**config.mk**
```make
export PLATFORM = ihp-sg13g2
export DESIGN_NAME = instr_mem_loader_flat
export DESIGN_NICKNAME = d
export VERILOG_FILES = /design/src/rtl/instr_mem_loader_if.sv /design/src/rtl/instr_mem_loader.sv /design/src/flat_wrapper.sv
export SDC_FILE = /design/constraint.sdc
export NUM_CORES = 1
export LEC_CHECK = 0
export ABC_CLOCK_PERIOD_IN_PS = 1700
export BUFFER_PORTS_ARGS = -buffer_cell sg13g2_buf_4
export CELL_PAD_IN_SITES_DETAIL_PLACEMENT = 0
export CELL_PAD_IN_SITES_GLOBAL_PLACEMENT = 2
export CORE_UTILIZATION = 41
export CTS_CLUSTER_DIAMETER = 120
export DETAILED_ROUTE_END_ITERATION = 10
export PLACE_DENSITY_LB_ADDON = 0.1
export SYNTH_ARGS = -nofsm -noshare
export SYNTH_HDL_FRONTEND = slang
export SYNTH_SLANG_ARGS = --single-unit
export TNS_END_PERCENT = 1
```
**constraint.sdc**
```tcl
create_clock -name CLK -period 1.7 [get_ports CLK]
set_input_delay 0.085 -clock CLK [delete_from_list [all_inputs] [get_ports CLK]]
set_output_delay 0.085 -clock CLK [all_outputs]
set_load 0.01 [all_outputs]
```
**src/rtl/instr_mem_loader_if.sv**
```systemverilog
// Byte-stream and instruction-memory write port bundle for the loader.
// master is the loader side; slave is the byte source / memory side.
interface instr_mem_loader_if;
    logic [7:0]  RxData;
    logic        RxValid;
    logic        RxReady;
    logic        MemWE;
    logic [31:0] MemAddr;
    logic [31:0] MemWData;

    modport master (
        input  RxData,
        input  RxValid,
        output RxReady,
        output MemWE,
        output MemAddr,
        output MemWData
    );

    modport slave (
        output RxData,
        output RxValid,
        input  RxReady,
        input  MemWE,
        input  MemAddr,
        input  MemWData
    );
endinterface

```
**src/rtl/instr_mem_loader.sv**
```systemverilog
// Loads a framed program image (count, big-endian words, XOR checksum)
// into instruction memory while holding the CPU in reset.
module instr_mem_loader #(
    parameter int DEPTH = 128
) (
    input  logic                CLK,
    input  logic                Reset,
    input  logic                Start,
    instr_mem_loader_if.master  bus,
    output logic                CpuHold,
    output logic                Done,
    output logic                Error,
    output logic [7:0]          WordsWritten
);

    typedef enum logic [2:0] {
        IDLE,
        HDR,
        DATA,
        CHK,
        DONE,
        ERR
    } state_t;

    localparam logic [8:0] DEPTH_W = 9'(DEPTH);

    state_t      state;
    state_t      state_nx;
    logic [7:0]  word_cnt;
    logic [7:0]  word_idx;
    logic [7:0]  csum;
    logic [1:0]  byte_idx;
    logic [23:0] asm_q;
    logic        rx_ready;
    logic        accept;
    logic        start_load;
    logic        hdr_bad;
    logic        last_word;

    assign bus.RxReady = rx_ready;
    assign accept      = bus.RxValid && rx_ready;
    assign hdr_bad     = (bus.RxData == 8'd0) ||
                         ({1'b0, bus.RxData} > DEPTH_W);
    assign last_word   = (word_idx == word_cnt - 8'd1);
    assign start_load  = (state_nx == HDR) && (state != HDR);

    always_comb begin
        state_nx = state;
        rx_ready = 1'b0;
        CpuHold  = 1'b0;
        Done     = 1'b0;
        Error    = 1'b0;
        unique case (state)
            IDLE: begin
                if (Start) state_nx = HDR;
            end
            HDR: begin
                rx_ready = 1'b1;
                CpuHold  = 1'b1;
                if (accept) state_nx = hdr_bad ? ERR : DATA;
            end
            DATA: begin
                rx_ready = 1'b1;
                CpuHold  = 1'b1;
                if (accept && byte_idx == 2'd3 && last_word)
                    state_nx = CHK;
            end
            CHK: begin
                rx_ready = 1'b1;
                CpuHold  = 1'b1;
                if (accept)
                    state_nx = (bus.RxData == csum) ? DONE : ERR;
            end
            DONE: begin
                Done = 1'b1;
                if (Start) state_nx = HDR;
            end
            ERR: begin
                Error   = 1'b1;
                CpuHold = 1'b1;
                if (Start) state_nx = HDR;
            end
            default: state_nx = IDLE;
        endcase
    end

    // Reset has priority, so a write due on the reset edge is dropped.
    always_ff @(posedge CLK) begin
        if (Reset) begin
            state        <= IDLE;
            word_cnt     <= '0;
            word_idx     <= '0;
            csum         <= '0;
            byte_idx     <= '0;
            asm_q        <= '0;
            bus.MemWE    <= 1'b0;
            bus.MemAddr  <= '0;
            bus.MemWData <= '0;
            WordsWritten <= '0;
        end else begin
            state     <= state_nx;
            bus.MemWE <= 1'b0;
            if (start_load) begin
                word_idx     <= '0;
                byte_idx     <= '0;
                csum         <= '0;
                asm_q        <= '0;
                WordsWritten <= '0;
            end
            if (state == HDR && accept)
                word_cnt <= bus.RxData;
            if (state == DATA && accept) begin
                csum     <= csum ^ bus.RxData;
                asm_q    <= {asm_q[15:0], bus.RxData};
                byte_idx <= byte_idx + 2'd1;
                if (byte_idx == 2'd3) begin
                    bus.MemWE    <= 1'b1;
                    bus.MemAddr  <= {22'd0, word_idx, 2'b00};
                    bus.MemWData <= {asm_q, bus.RxData};
                    word_idx     <= word_idx + 8'd1;
                    WordsWritten <= WordsWritten + 8'd1;
                end
            end
        end
    end

endmodule

```
**src/flat_wrapper.sv**
```systemverilog
// flat-port wrapper written by rule: the top's interface ports become plain ports
module instr_mem_loader_flat 
#(
    parameter int DEPTH = 128
)
  (CLK, Reset, Start, CpuHold, Done, Error, WordsWritten, bus_RxData, bus_RxValid, bus_RxReady, bus_MemWE, bus_MemAddr, bus_MemWData);
  instr_mem_loader_if bus_i ();
  input  logic CLK;
  input  logic Reset;
  input  logic Start;
  output logic CpuHold;
  output logic Done;
  output logic Error;
  output logic [7:0] WordsWritten;
  input wire logic [$bits(bus_i.RxData)-1:0] bus_RxData;
  input wire logic [$bits(bus_i.RxValid)-1:0] bus_RxValid;
  output wire logic [$bits(bus_i.RxReady)-1:0] bus_RxReady;
  output wire logic [$bits(bus_i.MemWE)-1:0] bus_MemWE;
  output wire logic [$bits(bus_i.MemAddr)-1:0] bus_MemAddr;
  output wire logic [$bits(bus_i.MemWData)-1:0] bus_MemWData;
  assign bus_i.RxData = bus_RxData;
  assign bus_i.RxValid = bus_RxValid;
  assign bus_RxReady = bus_i.RxReady;
  assign bus_MemWE = bus_i.MemWE;
  assign bus_MemAddr = bus_i.MemAddr;
  assign bus_MemWData = bus_i.MemWData;
  instr_mem_loader #(.DEPTH(DEPTH)) u_core (.CLK(CLK), .Reset(Reset), .Start(Start), .bus(bus_i), .CpuHold(CpuHold), .Done(Done), .Error(Error), .WordsWritten(WordsWritten));
endmodule
```
==> impl_metrics.xml, run 1 <==
<?xml version="1.0" encoding="UTF-8"?>
<metrics>
  <group name="cells_and_area">
    <metric name="fillCellCount" unit="">1259</metric>
    <metric name="top_library_cells_by_usage_in_the_layout_fill_and_taps_aside" unit="">118 x sg13g2_nand2_1, 102 x sg13g2_dfrbpq_1, 102 x sg13g2_tiehi</metric>
    <metric name="num_antenna_cells" unit="">0</metric>
    <metric name="syn_to_final_growth" unit="%">26.29</metric>
    <metric name="leading_cell_type_in_the_layout_fill_and_taps_excluded" unit="">sg13g2_nand2_1</metric>
    <metric name="stdcell_area" unit="um2">12010</metric>
    <metric name="post_route_cells_drive_above_1_share" unit="%">11.93</metric>
    <metric name="num-nets-final" unit="">792</metric>
  </group>
  <group name="clocking">
    <metric name="cts-root-buf" unit="">sg13g2_buf_8</metric>
    <metric name="clock_sink_count" unit="">102</metric>
    <metric name="cts.htree.levels" unit="">4</metric>
    <metric name="clk_transition_reported_paths" unit="ns">0.03</metric>
    <metric name="cts-root-to-sink-buffers" unit="">2</metric>
    <metric name="cts-buffers-inserted" unit="">17</metric>
    <metric name="tritoncts" unit="">done</metric>
    <metric name="later_pin_clock_latency_in_the_skew_report" unit="ns">0.30</metric>
  </group>
  <group name="setup_path">
    <metric name="cpPeakStageDelay" unit="ns">0.25</metric>
    <metric name="critical_path.reg2reg.startpoint" unit="">u_core.state[2]$_SDFF_PP0_</metric>
    <metric name="timing.critical_path.from_type" unit="">flop</metric>
    <metric name="end_kind" unit="">flop</metric>
    <metric name="criticalPathCategory" unit="">reg -&gt; reg</metric>
    <metric name="critical_path.cell_chain" unit="">nand2b_2, nor3_1, buf_1, buf_2, buf_1, nand2_1, a21oi_1</metric>
    <metric name="slowest_cell_on_the_critical_path" unit="">sg13g2_nor3_1</metric>
    <metric name="critPathRequiredTime" unit="ns">1.87</metric>
    <metric name="critical_path.startpoint" unit="">u_core.state[2]$_SDFF_PP0_</metric>
    <metric name="critical-path-top-delay-family" unit="">buffers and inverters</metric>
    <metric name="worst-path-max-fanout" unit="">8</metric>
    <metric name="critical_path_buf_inv_count" unit="">3</metric>
    <metric name="cp.arrival" unit="ns">1.64</metric>
    <metric name="path_common_cell" unit="">sg13g2_buf_1</metric>
  </group>
  <group name="logic_synthesis">
    <metric name="synth_ff_type" unit="">sg13g2_dfrbpq_1</metric>
    <metric name="synth.top_cell.area_share" unit="%">52.54</metric>
    <metric name="seq_area_frac_synth" unit="%">52.54</metric>
    <metric name="post_synthesis_cell_type_with_the_largest_combined_area" unit="">sg13g2_dfrbpq_1</metric>
    <metric name="syn_area" unit="um2">9511</metric>
    <metric name="yosysWarnings" unit="">1</metric>
    <metric name="gate_count_post_synth" unit="">582</metric>
    <metric name="netlist-cell-type-count" unit="">38</metric>
    <metric name="postSynthRegisterBits" unit="">102</metric>
    <metric name="syn_area_per_cell" unit="um2">16.34</metric>
    <metric name="synth_area_leaders" unit="">sg13g2_dfrbpq_1 53%, sg13g2_nand2_1 9.0%, sg13g2_a21oi_1 5.2%</metric>
  </group>
  <group name="drt">
    <metric name="wl_per_cell" unit="um">22.61</metric>
    <metric name="route.metal4.wl" unit="um">199</metric>
    <metric name="detail_route.drc_violations" unit="">0</metric>
    <metric name="ant_nets" unit="">0</metric>
    <metric name="dr_wl_metal3" unit="mm">8.163</metric>
    <metric name="detailroute.via_count" unit="">4134</metric>
    <metric name="initialDrtViolationCount" unit="">181</metric>
    <metric name="wl_metal2" unit="mm">9.455</metric>
    <metric name="wirelength" unit="mm">17.82</metric>
    <metric name="vias_per_cell" unit="">5.246</metric>
    <metric name="dr.pass1.iters" unit="">5</metric>
  </group>
  <group name="global_route">
    <metric name="antenna_found_initial" unit="">0</metric>
    <metric name="grt_first_pass_wirelength" unit="mm">29.00</metric>
    <metric name="maximum_number_of_pins_on_one_net_before_global_route_repair" unit="">17</metric>
    <metric name="first_global_vias" unit="">4520</metric>
    <metric name="track_usage" unit="%">7.079</metric>
    <metric name="grt_overflow_total" unit="">0</metric>
  </group>
  <group name="timing">
    <metric name="clock-skew-final" unit="ns">0.002550</metric>
    <metric name="setup-violations-final" unit="">0</metric>
    <metric name="worst_pin_slew" unit="ns">0.3233</metric>
    <metric name="timing.final.hold_violations" unit="">0</metric>
    <metric name="max-slew-margin-rel" unit="%">87.10</metric>
    <metric name="achievable-frequency" unit="MHz">682.3</metric>
    <metric name="timing_max_transition_violations_final" unit="">0</metric>
    <metric name="timing.setup.tns" unit="ns">0</metric>
    <metric name="min_period" unit="ns">1.466</metric>
    <metric name="rsz0062_at_grt" unit="">no</metric>
    <metric name="post-route-period-util" unit="%">86.21</metric>
    <metric name="number_of_max_fanout_violations_in_the_final_report" unit="">1</metric>
  </group>
  <group name="power_and_ir_drop">
    <metric name="vdd_ir_drop_max" unit="uV">6915</metric>
    <metric name="p_leak" unit="nW">713.1</metric>
    <metric name="pwr_density_cell" unit="nW/um2">473.1</metric>
  </group>
  <group name="outcome">
    <metric name="run_status" unit="">finished, violations left</metric>
    <metric name="failing_checks" unit="">max-fanout violations</metric>
  </group>
  <group name="floorplan">
    <metric name="die_area" unit="um2">35090</metric>
    <metric name="die_w" unit="um">187.3</metric>
    <metric name="total_number_of_tap_cells" unit="">0</metric>
    <metric name="boundaryPins" unit="">89</metric>
    <metric name="initial_utilization" unit="%">42.53</metric>
    <metric name="coreArea" unit="um2">22360</metric>
    <metric name="die-height" unit="um">187.3</metric>
    <metric name="floorplan_row_count" unit="">39</metric>
  </group>
  <group name="flow_run">
    <metric name="timing.max_cap.violations" unit="">0</metric>
  </group>
  <group name="placed_design">
    <metric name="gp_congestion" unit="">0.5081</metric>
    <metric name="portBuffers" unit="">64</metric>
    <metric name="dpl-instance-area" unit="um2">11040</metric>
    <metric name="detailed_place_hpwl" unit="mm">13.94</metric>
  </group>
  <group name="min_path">
    <metric name="min-delay-path-class" unit="">in -&gt; reg</metric>
    <metric name="worstHoldStart" unit="">bus_RxValid</metric>
  </group>
</metrics>
-- worst reg2reg max path: stages, from the launching register on --
cell and delay [ns]:
sg13g2_dfrbpq_1 0.23, sg13g2_nand2b_2 0.16, sg13g2_nor3_1 0.25, sg13g2_buf_1 0.21, sg13g2_buf_2 0.15, sg13g2_buf_1 0.17
sg13g2_nand2_1 0.08, sg13g2_a21oi_1 0.07
-- per-stage QoR --
step / util (%) / worst slack (ns) / power, mW / hold WS [ns] / instances
final: 53.72 / 0.2345 / 5.682 / 0.07234 / 788
after detailed placement: 49.39 / 0.2152 / 3.544 / 0.2642 / 751
after global routing: 53.72 / 0.03918 / 5.859 / 0.06087 / 788
after global placement: 49.39 / 0.2793 / 3.542 / 0.2616 / 751
after floorplan: - / 0.5555 / 3.509 / 0.1908 / 706
after CTS: 53.72 / 0.2044 / 5.727 / 0.05075 / 788
-- final cells by class --
type | count | area [um2] | share of cell area [%]
multi-input combinational | 397 | 3723 | 31.00
clock buffer | 17 | 749.3 | 6.239
clock inverter | 10 | 54.43 | 0.4532
inverter | 13 | 74.39 | 0.6193
tie | 126 | 914.5 | 7.613
timing repair buffer | 123 | 1499 | 12.48
sequential | 102 | 4997 | 41.60
-- state kept, by name (all words and copies together), names as in the netlist --
| name | flops |
|---|---|
| u_core.WordsWritten | 8 |
| u_core.asm_q | 24 |
| u_core.bus.MemAddr | 8 |
| u_core.bus.MemWData | 32 |
| u_core.bus.MemWE | 1 |
| u_core.byte_idx | 2 |
| u_core.csum | 8 |
| u_core.state | 3 |
| u_core.word_cnt | 8 |
| u_core.word_idx | 8 |
-- metal layers --
metal	global-route usage, %	vias to the layer above	part of all wire, %
Metal3	11.77	28	46
Metal5	0	-	0
Metal2	17.10	1814	53
Metal1	-	2292	-
Metal4	0	0	1.1
-- Yosys cell counts (5+ instances only) --
| master | n |
|---|---|
| sg13g2_inv_1 | 11 |
| sg13g2_nor2_1 | 26 |
| sg13g2_nand2_1 | 118 |
| sg13g2_xnor2_1 | 10 |
| sg13g2_dfrbpq_1 | 102 |
| sg13g2_a22oi_1 | 8 |
| sg13g2_and3_1 | 7 |
| sg13g2_a21oi_1 | 54 |
| sg13g2_buf_4 | 8 |
| sg13g2_nand3_1 | 19 |
| sg13g2_o21ai_1 | 18 |
| sg13g2_buf_2 | 5 |
| sg13g2_nand2b_1 | 12 |
| sg13g2_xor2_1 | 7 |
| sg13g2_buf_1 | 49 |
| sg13g2_nand4_1 | 20 |
| sg13g2_nor2b_1 | 8 |
| sg13g2_a21o_1 | 29 |
| sg13g2_nor3_1 | 16 |
| sg13g2_and2_1 | 20 |
-- path summary, 6_finish.rpt --
path                            cells past startpoint  slack, ns                                    to
worst min register to register                      2       0.29  u_core.bus.MemWData[26]$_SDFFE_PP0P_
worst max-delay path                                7       0.23  u_core.bus.MemWData[29]$_SDFFE_PP0P_
worst max register to register                      7       0.23  u_core.bus.MemWData[29]$_SDFFE_PP0P_
worst min-delay path                                4       0.07            u_core.state[1]$_SDFF_PP0_
-- kinds of logic (layout without fill, tap and decap cells) --
kind of cell | Yosys count | count (layout) | share of synthesized area (%)
simple gates | 266 | 266 | 23.98
compound gates | 110 | 110 | 11.81
flops | 102 | 102 | 52.54
buf+inv | 81 | 163 | 8.165
xor+xnor | 17 | 17 | 2.595
mux | 4 | 4 | 0.7631
other cells | 2 | 126 | 0.1526
-- power by group --
| part | internal [mW] | total [mW] | switching [mW] |
|---|---|---|---|
| sequential | 3.27 | 3.28 | 0.00975 |
| clock | 1.43 | 2.15 | 0.724 |
| combinational | 0.0889 | 0.253 | 0.164 |
-- timing repair --
action                                 in CTS  in global routing
endpoints found under the hold margin      18                  0
setup buffers                               0                  0
hold buffers                               10                  0
gates resized for setup                     0                  0
No activity file was read; power rests on OpenSTA's default activity.
==> run 2, diff against run 1 <==
BUFFER_PORTS_ARGS = default   (was -buffer_cell sg13g2_buf_4)
CORE_UTILIZATION = 44   (was 41)
DONT_BUFFER_PORTS = 1   (was default)
==> impl_metrics.xml, run 2 (synthesized netlist as in run 1, its figures left out) <==
<?xml version="1.0" encoding="UTF-8"?>
<metrics>
  <group name="outcome">
    <metric name="run_status" unit="">finished, violations left</metric>
    <metric name="failing_checks" unit="">max-fanout violations</metric>
  </group>
  <group name="setup_path">
    <metric name="criticalPathCategory" unit="">reg -&gt; reg</metric>
    <metric name="end_kind" unit="">flop</metric>
    <metric name="cp.arrival" unit="ns">1.65</metric>
    <metric name="critPathRequiredTime" unit="ns">1.87</metric>
    <metric name="worst-path-max-fanout" unit="">8</metric>
    <metric name="timing.critical_path.from_type" unit="">flop</metric>
  </group>
  <group name="timing">
    <metric name="min_period" unit="ns">1.477</metric>
    <metric name="number_of_max_fanout_violations_in_the_final_report" unit="">1</metric>
    <metric name="timing.setup.tns" unit="ns">0</metric>
    <metric name="clock-skew-final" unit="ns">0.005367</metric>
    <metric name="timing_max_transition_violations_final" unit="">0</metric>
    <metric name="timing.final.hold_violations" unit="">0</metric>
    <metric name="setup-violations-final" unit="">0</metric>
    <metric name="achievable-frequency" unit="MHz">677.1</metric>
    <metric name="post-route-period-util" unit="%">86.87</metric>
    <metric name="max-slew-margin-rel" unit="%">86.33</metric>
    <metric name="worst_pin_slew" unit="ns">0.3427</metric>
    <metric name="rsz0062_at_grt" unit="">no</metric>
  </group>
  <group name="clocking">
    <metric name="cts-root-buf" unit="">sg13g2_buf_8</metric>
    <metric name="cts-resized-gates" unit="">0</metric>
    <metric name="cts.htree.levels" unit="">4</metric>
    <metric name="tritoncts" unit="">done</metric>
    <metric name="clk_transition_reported_paths" unit="ns">0.03</metric>
    <metric name="cts-root-to-sink-buffers" unit="">2</metric>
    <metric name="holdBufCountCts" unit="">13</metric>
    <metric name="cts-buffers-inserted" unit="">17</metric>
    <metric name="clock_sink_count" unit="">102</metric>
    <metric name="cts_setup_buffers" unit="">0</metric>
    <metric name="later_pin_clock_latency_in_the_skew_report" unit="ns">0.30</metric>
  </group>
  <group name="floorplan">
    <metric name="floorplan_row_count" unit="">38</metric>
    <metric name="coreArea" unit="um2">21030</metric>
    <metric name="total_number_of_tap_cells" unit="">0</metric>
    <metric name="die_w" unit="um">182.0</metric>
    <metric name="boundaryPins" unit="">89</metric>
    <metric name="die-height" unit="um">182.0</metric>
    <metric name="initial_utilization" unit="%">45.23</metric>
    <metric name="die_area" unit="um2">33130</metric>
  </group>
  <group name="cells_and_area">
    <metric name="num-nets-final" unit="">731</metric>
    <metric name="final-seq-area" unit="um2">4997</metric>
    <metric name="top_register" unit="">u_core.bus.MemWData</metric>
    <metric name="syn_to_final_growth" unit="%">16.58</metric>
    <metric name="num_antenna_cells" unit="">0</metric>
    <metric name="largest_register_ff_count" unit="">32</metric>
    <metric name="post_route_cells_drive_above_1_share" unit="%">4.127</metric>
    <metric name="leading_cell_type_in_the_layout_fill_and_taps_excluded" unit="">sg13g2_nand2_1</metric>
    <metric name="top_library_cells_by_usage_in_the_layout_fill_and_taps_aside" unit="">118 x sg13g2_nand2_1, 102 x sg13g2_dfrbpq_1, 102 x sg13g2_tiehi</metric>
    <metric name="area_occupied_by_multi_input_gates" unit="um2">3723</metric>
    <metric name="final_util" unit="%">52.73</metric>
    <metric name="number_of_non_filler_instances_in_the_completed_layout" unit="">727</metric>
    <metric name="largest_registers_ranked_by_flip_flop_count" unit="">u_core.bus.MemWData (32), u_core.asm_q (24)</metric>
    <metric name="fillCellCount" unit="">1232</metric>
  </group>
  <group name="global_route">
    <metric name="metal2_usage" unit="%">18.23</metric>
    <metric name="antenna_found_initial" unit="">0</metric>
    <metric name="globalRoutemetal4Util" unit="%">0</metric>
    <metric name="grt_overflow_total" unit="">0</metric>
    <metric name="track_usage" unit="%">7.664</metric>
    <metric name="grt_first_pass_wirelength" unit="mm">28.78</metric>
    <metric name="first_global_vias" unit="">4257</metric>
    <metric name="metal3_grt_util" unit="%">12.96</metric>
    <metric name="grt.busiest_layer" unit="">Metal2</metric>
    <metric name="maximum_number_of_pins_on_one_net_before_global_route_repair" unit="">57</metric>
  </group>
  <group name="power_and_ir_drop">
    <metric name="net-switching-power" unit="uW">901.4</metric>
    <metric name="vdd_ir_drop_max" unit="uV">8907</metric>
    <metric name="combPwrFrac" unit="%">4.1</metric>
    <metric name="clock_power_share" unit="%">38.0</metric>
    <metric name="pwr_density_cell" unit="nW/um2">511.7</metric>
    <metric name="flop_pwr_share" unit="%">57.8</metric>
    <metric name="switching_share" unit="%">15.89</metric>
    <metric name="p_leak" unit="nW">664.5</metric>
    <metric name="internal-power" unit="mW">4.771</metric>
  </group>
  <group name="drt">
    <metric name="detailroute.via_count" unit="">4035</metric>
    <metric name="ant_nets" unit="">0</metric>
    <metric name="dr.pass1.iters" unit="">4</metric>
    <metric name="initialDrtViolationCount" unit="">204</metric>
    <metric name="vias_per_cell" unit="">5.550</metric>
    <metric name="wirelength" unit="mm">18.56</metric>
    <metric name="wl_per_cell" unit="um">25.53</metric>
    <metric name="detail_route.drc_violations" unit="">0</metric>
  </group>
  <group name="flow_run">
    <metric name="timing.max_cap.violations" unit="">0</metric>
  </group>
  <group name="placed_design">
    <metric name="detailed_place_hpwl" unit="mm">13.08</metric>
    <metric name="portBuffers" unit="">0</metric>
    <metric name="gp_congestion" unit="">0.5489</metric>
    <metric name="placedCellCount" unit="">676</metric>
  </group>
  <group name="min_path">
    <metric name="min-delay-path-class" unit="">in -&gt; reg</metric>
  </group>
</metrics>
run 2: cell count changes in the layout (fill, tap and decap cells not counted), sizes merged:
cell,previous run,this run
buf,130,66
dlygate4sd3,10,13
run 2: per-stage QoR:
step / setup slack [ns] / area [um2] / power (mW) / hold slack [ns]
global placement: 0.3038 / 9992 / 3.487 / 0.1717
detailed placement: 0.1968 / 9992 / 3.489 / 0.1720
global route: 0.04887 / 11090 / 5.830 / 0.01082
floorplan: 0.5555 / 10410 / 3.509 / 0.1908
CTS: 0.1535 / 11010 / 5.702 / 0.003346
finish: 0.2232 / 11090 / 5.673 / 0.003588
run 2: layout make-up:
cell class | count | area share, %
flip-flops and latches | 102 | 45.07
multi-input cells | 397 | 33.58
tie cells | 126 | 8.247
clock buffers | 17 | 6.758
repair buffers | 62 | 5.187
inverters | 13 | 0.6709
clock inverters | 10 | 0.4909
run 2: path summary, 6_finish.rpt:
check                                startpoint                                    to  slack [ns]  cells past startpoint
setup / recovery     u_core.state[2]$_SDFF_PP0_   u_core.bus.MemWData[8]$_SDFFE_PP0P_        0.22                      6
hold / removal                    bus_RxData[7]           u_core.csum[7]$_SDFFE_PP0P_       0.004                      3
setup reg to reg     u_core.state[2]$_SDFF_PP0_   u_core.bus.MemWData[8]$_SDFFE_PP0P_        0.22                      6
hold reg to reg   u_core.asm_q[18]$_SDFFE_PP0P_  u_core.bus.MemWData[26]$_SDFFE_PP0P_        0.29                      2
run 2: power groups by stage:
stage	Combinational [mW]	Clock [mW]	Sequential [mW]
after floorplan	0.202	0	3.31
after global placement	0.177	0	3.31
after detailed placement	0.179	0	3.31
after CTS	0.222	2.20	3.28
after global routing	0.264	2.29	3.28
final	0.235	2.16	3.28
run 2: worst max-delay path, cell delays in order (launching register included):
cell             delay (ns)
sg13g2_dfrbpq_1        0.23
sg13g2_nand2b_2        0.16
sg13g2_nor3_1          0.31
sg13g2_buf_1           0.27
sg13g2_buf_1           0.21
sg13g2_nand2_1         0.09
sg13g2_a21oi_1         0.08
run 2: metal layers:
layer	wire (um)	part of all wire (%)
Metal2	9612	52
Metal3	8700	47
Metal4	245	1.3
Metal5	0	0
==> run 3, diff against run 2 <==
==> constraint.sdc (replaced) <==
create_clock -name CLK -period 1.7 [get_ports CLK]
set_input_delay 0.085 -clock CLK [delete_from_list [all_inputs] [get_ports CLK]]
set_output_delay 0.085 -clock CLK [all_outputs]
set_load 0.005 [all_outputs]
==> impl_metrics.xml, run 3 (synthesized netlist as in run 1, its figures left out) <==
<?xml version="1.0" encoding="UTF-8"?>
<metrics>
  <group name="outcome">
    <metric name="run_status" unit="">finished, violations left</metric>
    <metric name="failing_checks" unit="">max-fanout violations</metric>
  </group>
  <group name="clocking">
    <metric name="cts.htree.levels" unit="">4</metric>
    <metric name="tritoncts" unit="">done</metric>
    <metric name="cts-root-to-sink-buffers" unit="">2</metric>
    <metric name="later_pin_clock_latency_in_the_skew_report" unit="ns">0.30</metric>
    <metric name="cts-buffers-inserted" unit="">17</metric>
    <metric name="cts_setup_buffers" unit="">0</metric>
    <metric name="cts-root-buf" unit="">sg13g2_buf_8</metric>
    <metric name="clk_transition_reported_paths" unit="ns">0.03</metric>
    <metric name="clock_sink_count" unit="">102</metric>
  </group>
  <group name="drt">
    <metric name="initialDrtViolationCount" unit="">185</metric>
    <metric name="wirelength" unit="mm">18.49</metric>
    <metric name="vias_per_cell" unit="">5.519</metric>
    <metric name="detail_route.drc_violations" unit="">0</metric>
    <metric name="ant_nets" unit="">0</metric>
    <metric name="detailroute.via_count" unit="">4007</metric>
    <metric name="wl_per_cell" unit="um">25.47</metric>
    <metric name="dr.pass1.iters" unit="">4</metric>
  </group>
  <group name="global_route">
    <metric name="maximum_number_of_pins_on_one_net_before_global_route_repair" unit="">59</metric>
    <metric name="antenna_found_initial" unit="">0</metric>
    <metric name="grt_overflow_total" unit="">0</metric>
    <metric name="track_usage" unit="%">7.622</metric>
    <metric name="first_global_vias" unit="">4243</metric>
    <metric name="grt_first_pass_wirelength" unit="mm">28.84</metric>
  </group>
  <group name="cells_and_area">
    <metric name="post_route_cells_drive_above_1_share" unit="%">4.132</metric>
    <metric name="num-nets-final" unit="">730</metric>
    <metric name="num_antenna_cells" unit="">0</metric>
    <metric name="top_library_cells_by_usage_in_the_layout_fill_and_taps_aside" unit="">118 x sg13g2_nand2_1, 102 x sg13g2_dfrbpq_1, 102 x sg13g2_tiehi</metric>
    <metric name="syn_to_final_growth" unit="%">16.56</metric>
    <metric name="largest_registers_ranked_by_flip_flop_count" unit="">u_core.bus.MemWData (32), u_core.asm_q (24)</metric>
    <metric name="area_occupied_by_multi_input_gates" unit="um2">3730</metric>
    <metric name="top_register" unit="">u_core.bus.MemWData</metric>
    <metric name="final_util" unit="%">52.72</metric>
    <metric name="largest_register_ff_count" unit="">32</metric>
    <metric name="leading_cell_type_in_the_layout_fill_and_taps_excluded" unit="">sg13g2_nand2_1</metric>
    <metric name="final-seq-area" unit="um2">4997</metric>
    <metric name="fillCellCount" unit="">1217</metric>
  </group>
  <group name="timing">
    <metric name="holdWs" unit="ns">0.01531</metric>
    <metric name="timing_max_transition_violations_final" unit="">0</metric>
    <metric name="post-route-period-util" unit="%">86.26</metric>
    <metric name="rsz0062_at_grt" unit="">no</metric>
    <metric name="min_period" unit="ns">1.466</metric>
    <metric name="worst_pin_slew" unit="ns">0.3436</metric>
    <metric name="clock-skew-final" unit="ns">0.002916</metric>
    <metric name="setup-violations-final" unit="">0</metric>
    <metric name="number_of_max_fanout_violations_in_the_final_report" unit="">1</metric>
    <metric name="achievable-frequency" unit="MHz">681.9</metric>
    <metric name="layout_setup_ws" unit="ns">0.2336</metric>
    <metric name="timing.final.hold_violations" unit="">0</metric>
    <metric name="max-slew-margin-rel" unit="%">86.30</metric>
    <metric name="timing.setup.tns" unit="ns">0</metric>
  </group>
  <group name="placed_design">
    <metric name="detailed_place_hpwl" unit="mm">13.13</metric>
    <metric name="portBuffers" unit="">0</metric>
    <metric name="setup_ws_pre_cts" unit="ns">0.07427</metric>
    <metric name="gp_congestion" unit="">0.5244</metric>
  </group>
  <group name="power_and_ir_drop">
    <metric name="combPwrFrac" unit="%">4.0</metric>
    <metric name="pwr_density_cell" unit="nW/um2">509.4</metric>
    <metric name="vdd_ir_drop_max" unit="uV">12310</metric>
    <metric name="p_total" unit="mW">5.647</metric>
    <metric name="switching_share" unit="%">15.56</metric>
    <metric name="net-switching-power" unit="uW">879.0</metric>
    <metric name="clock_power_share" unit="%">37.9</metric>
    <metric name="flop_pwr_share" unit="%">58.1</metric>
    <metric name="p_leak" unit="nW">663.6</metric>
    <metric name="internal-power" unit="mW">4.768</metric>
  </group>
  <group name="min_path">
    <metric name="min-delay-path-class" unit="">in -&gt; reg</metric>
  </group>
  <group name="floorplan">
    <metric name="die_area" unit="um2">33130</metric>
    <metric name="total_number_of_tap_cells" unit="">0</metric>
    <metric name="initial_utilization" unit="%">45.23</metric>
    <metric name="floorplan_row_count" unit="">38</metric>
    <metric name="coreArea" unit="um2">21030</metric>
    <metric name="boundaryPins" unit="">89</metric>
    <metric name="die-height" unit="um">182.0</metric>
    <metric name="die_w" unit="um">182.0</metric>
  </group>
  <group name="setup_path">
    <metric name="criticalPathCategory" unit="">reg -&gt; reg</metric>
    <metric name="timing.critical_path.from_type" unit="">flop</metric>
    <metric name="cpPeakStageDelay" unit="ns">0.23</metric>
    <metric name="slowest_cell_on_the_critical_path" unit="">sg13g2_dfrbpq_1</metric>
    <metric name="cp.arrival" unit="ns">1.64</metric>
    <metric name="critical_path.cell_chain" unit="">nand2b_2, or2_1, buf_1, or2_1, buf_2, buf_1, o21ai_1, a21oi_1, nor2_1</metric>
    <metric name="critPathRequiredTime" unit="ns">1.87</metric>
    <metric name="worst-path-max-fanout" unit="">7</metric>
    <metric name="end_kind" unit="">flop</metric>
  </group>
  <group name="flow_run">
    <metric name="timing.max_cap.violations" unit="">0</metric>
  </group>
</metrics>
run 3: layout make-up:
type	count	share of cell area, %
Multi-Input combinational cell	397	33.65
Timing Repair Buffer	61	5.106
Clock inverter	10	0.4910
Tie cell	126	8.249
Sequential cell	102	45.07
Inverter	13	0.6710
Clock buffer	17	6.759
run 3: repair_timing:
| action | CTS | global route |
|---|---|---|
| hold endpoints to repair | 63 | 0 |
| hold buffers | 13 | 0 |
| resized for setup | 0 | 1 |
| setup endpoints to repair | 0 | 31 |
run 3: routing by layer:
layer   global-route usage (%)  up-vias  wire length (um)
Metal5                       0        -                10
Metal1                       -     2169                 -
Metal4                       0        4               146
Metal3                   12.69       47              8775
Metal2                   18.39     1787              9555
run 3: final timing paths:
path | slack (ns) | to | depth (start not counted) | start
setup / recovery | 0.23 | u_core.WordsWritten[6]$_SDFF_PP0_ | 9 | u_core.state[2]$_SDFF_PP0_
setup reg to reg | 0.23 | u_core.WordsWritten[6]$_SDFF_PP0_ | 9 | u_core.state[2]$_SDFF_PP0_
hold / removal | 0.02 | u_core.csum[7]$_SDFFE_PP0P_ | 3 | bus_RxData[7]
hold reg to reg | 0.30 | u_core.bus.MemWData[26]$_SDFFE_PP0P_ | 2 | u_core.asm_q[18]$_SDFFE_PP0P_
run 3: critical path: cells and delay by family (launching register included):
kind | cells | cell delay, ns
compound gates | 2 | 0.17
buf+inv | 3 | 0.37
simple gates | 4 | 0.57
flops | 1 | 0.23
run 3: stage by stage:
stage               instances  instance area [um2]
floorplan                 706                10410
global placement          676                 9990
detailed placement        676                 9990
CTS                       716                11010
global route              726                11090
finish                    726                11090
run 3: power groups by stage:
stage               combinational [mW]  clock (mW)  sequential, mW
floorplan                        0.196           0            3.31
global placement                 0.168           0            3.31
detailed placement               0.170           0            3.31
CTS                              0.213        2.20            3.28
global route                     0.255        2.29            3.28
finish                           0.224        2.14            3.28
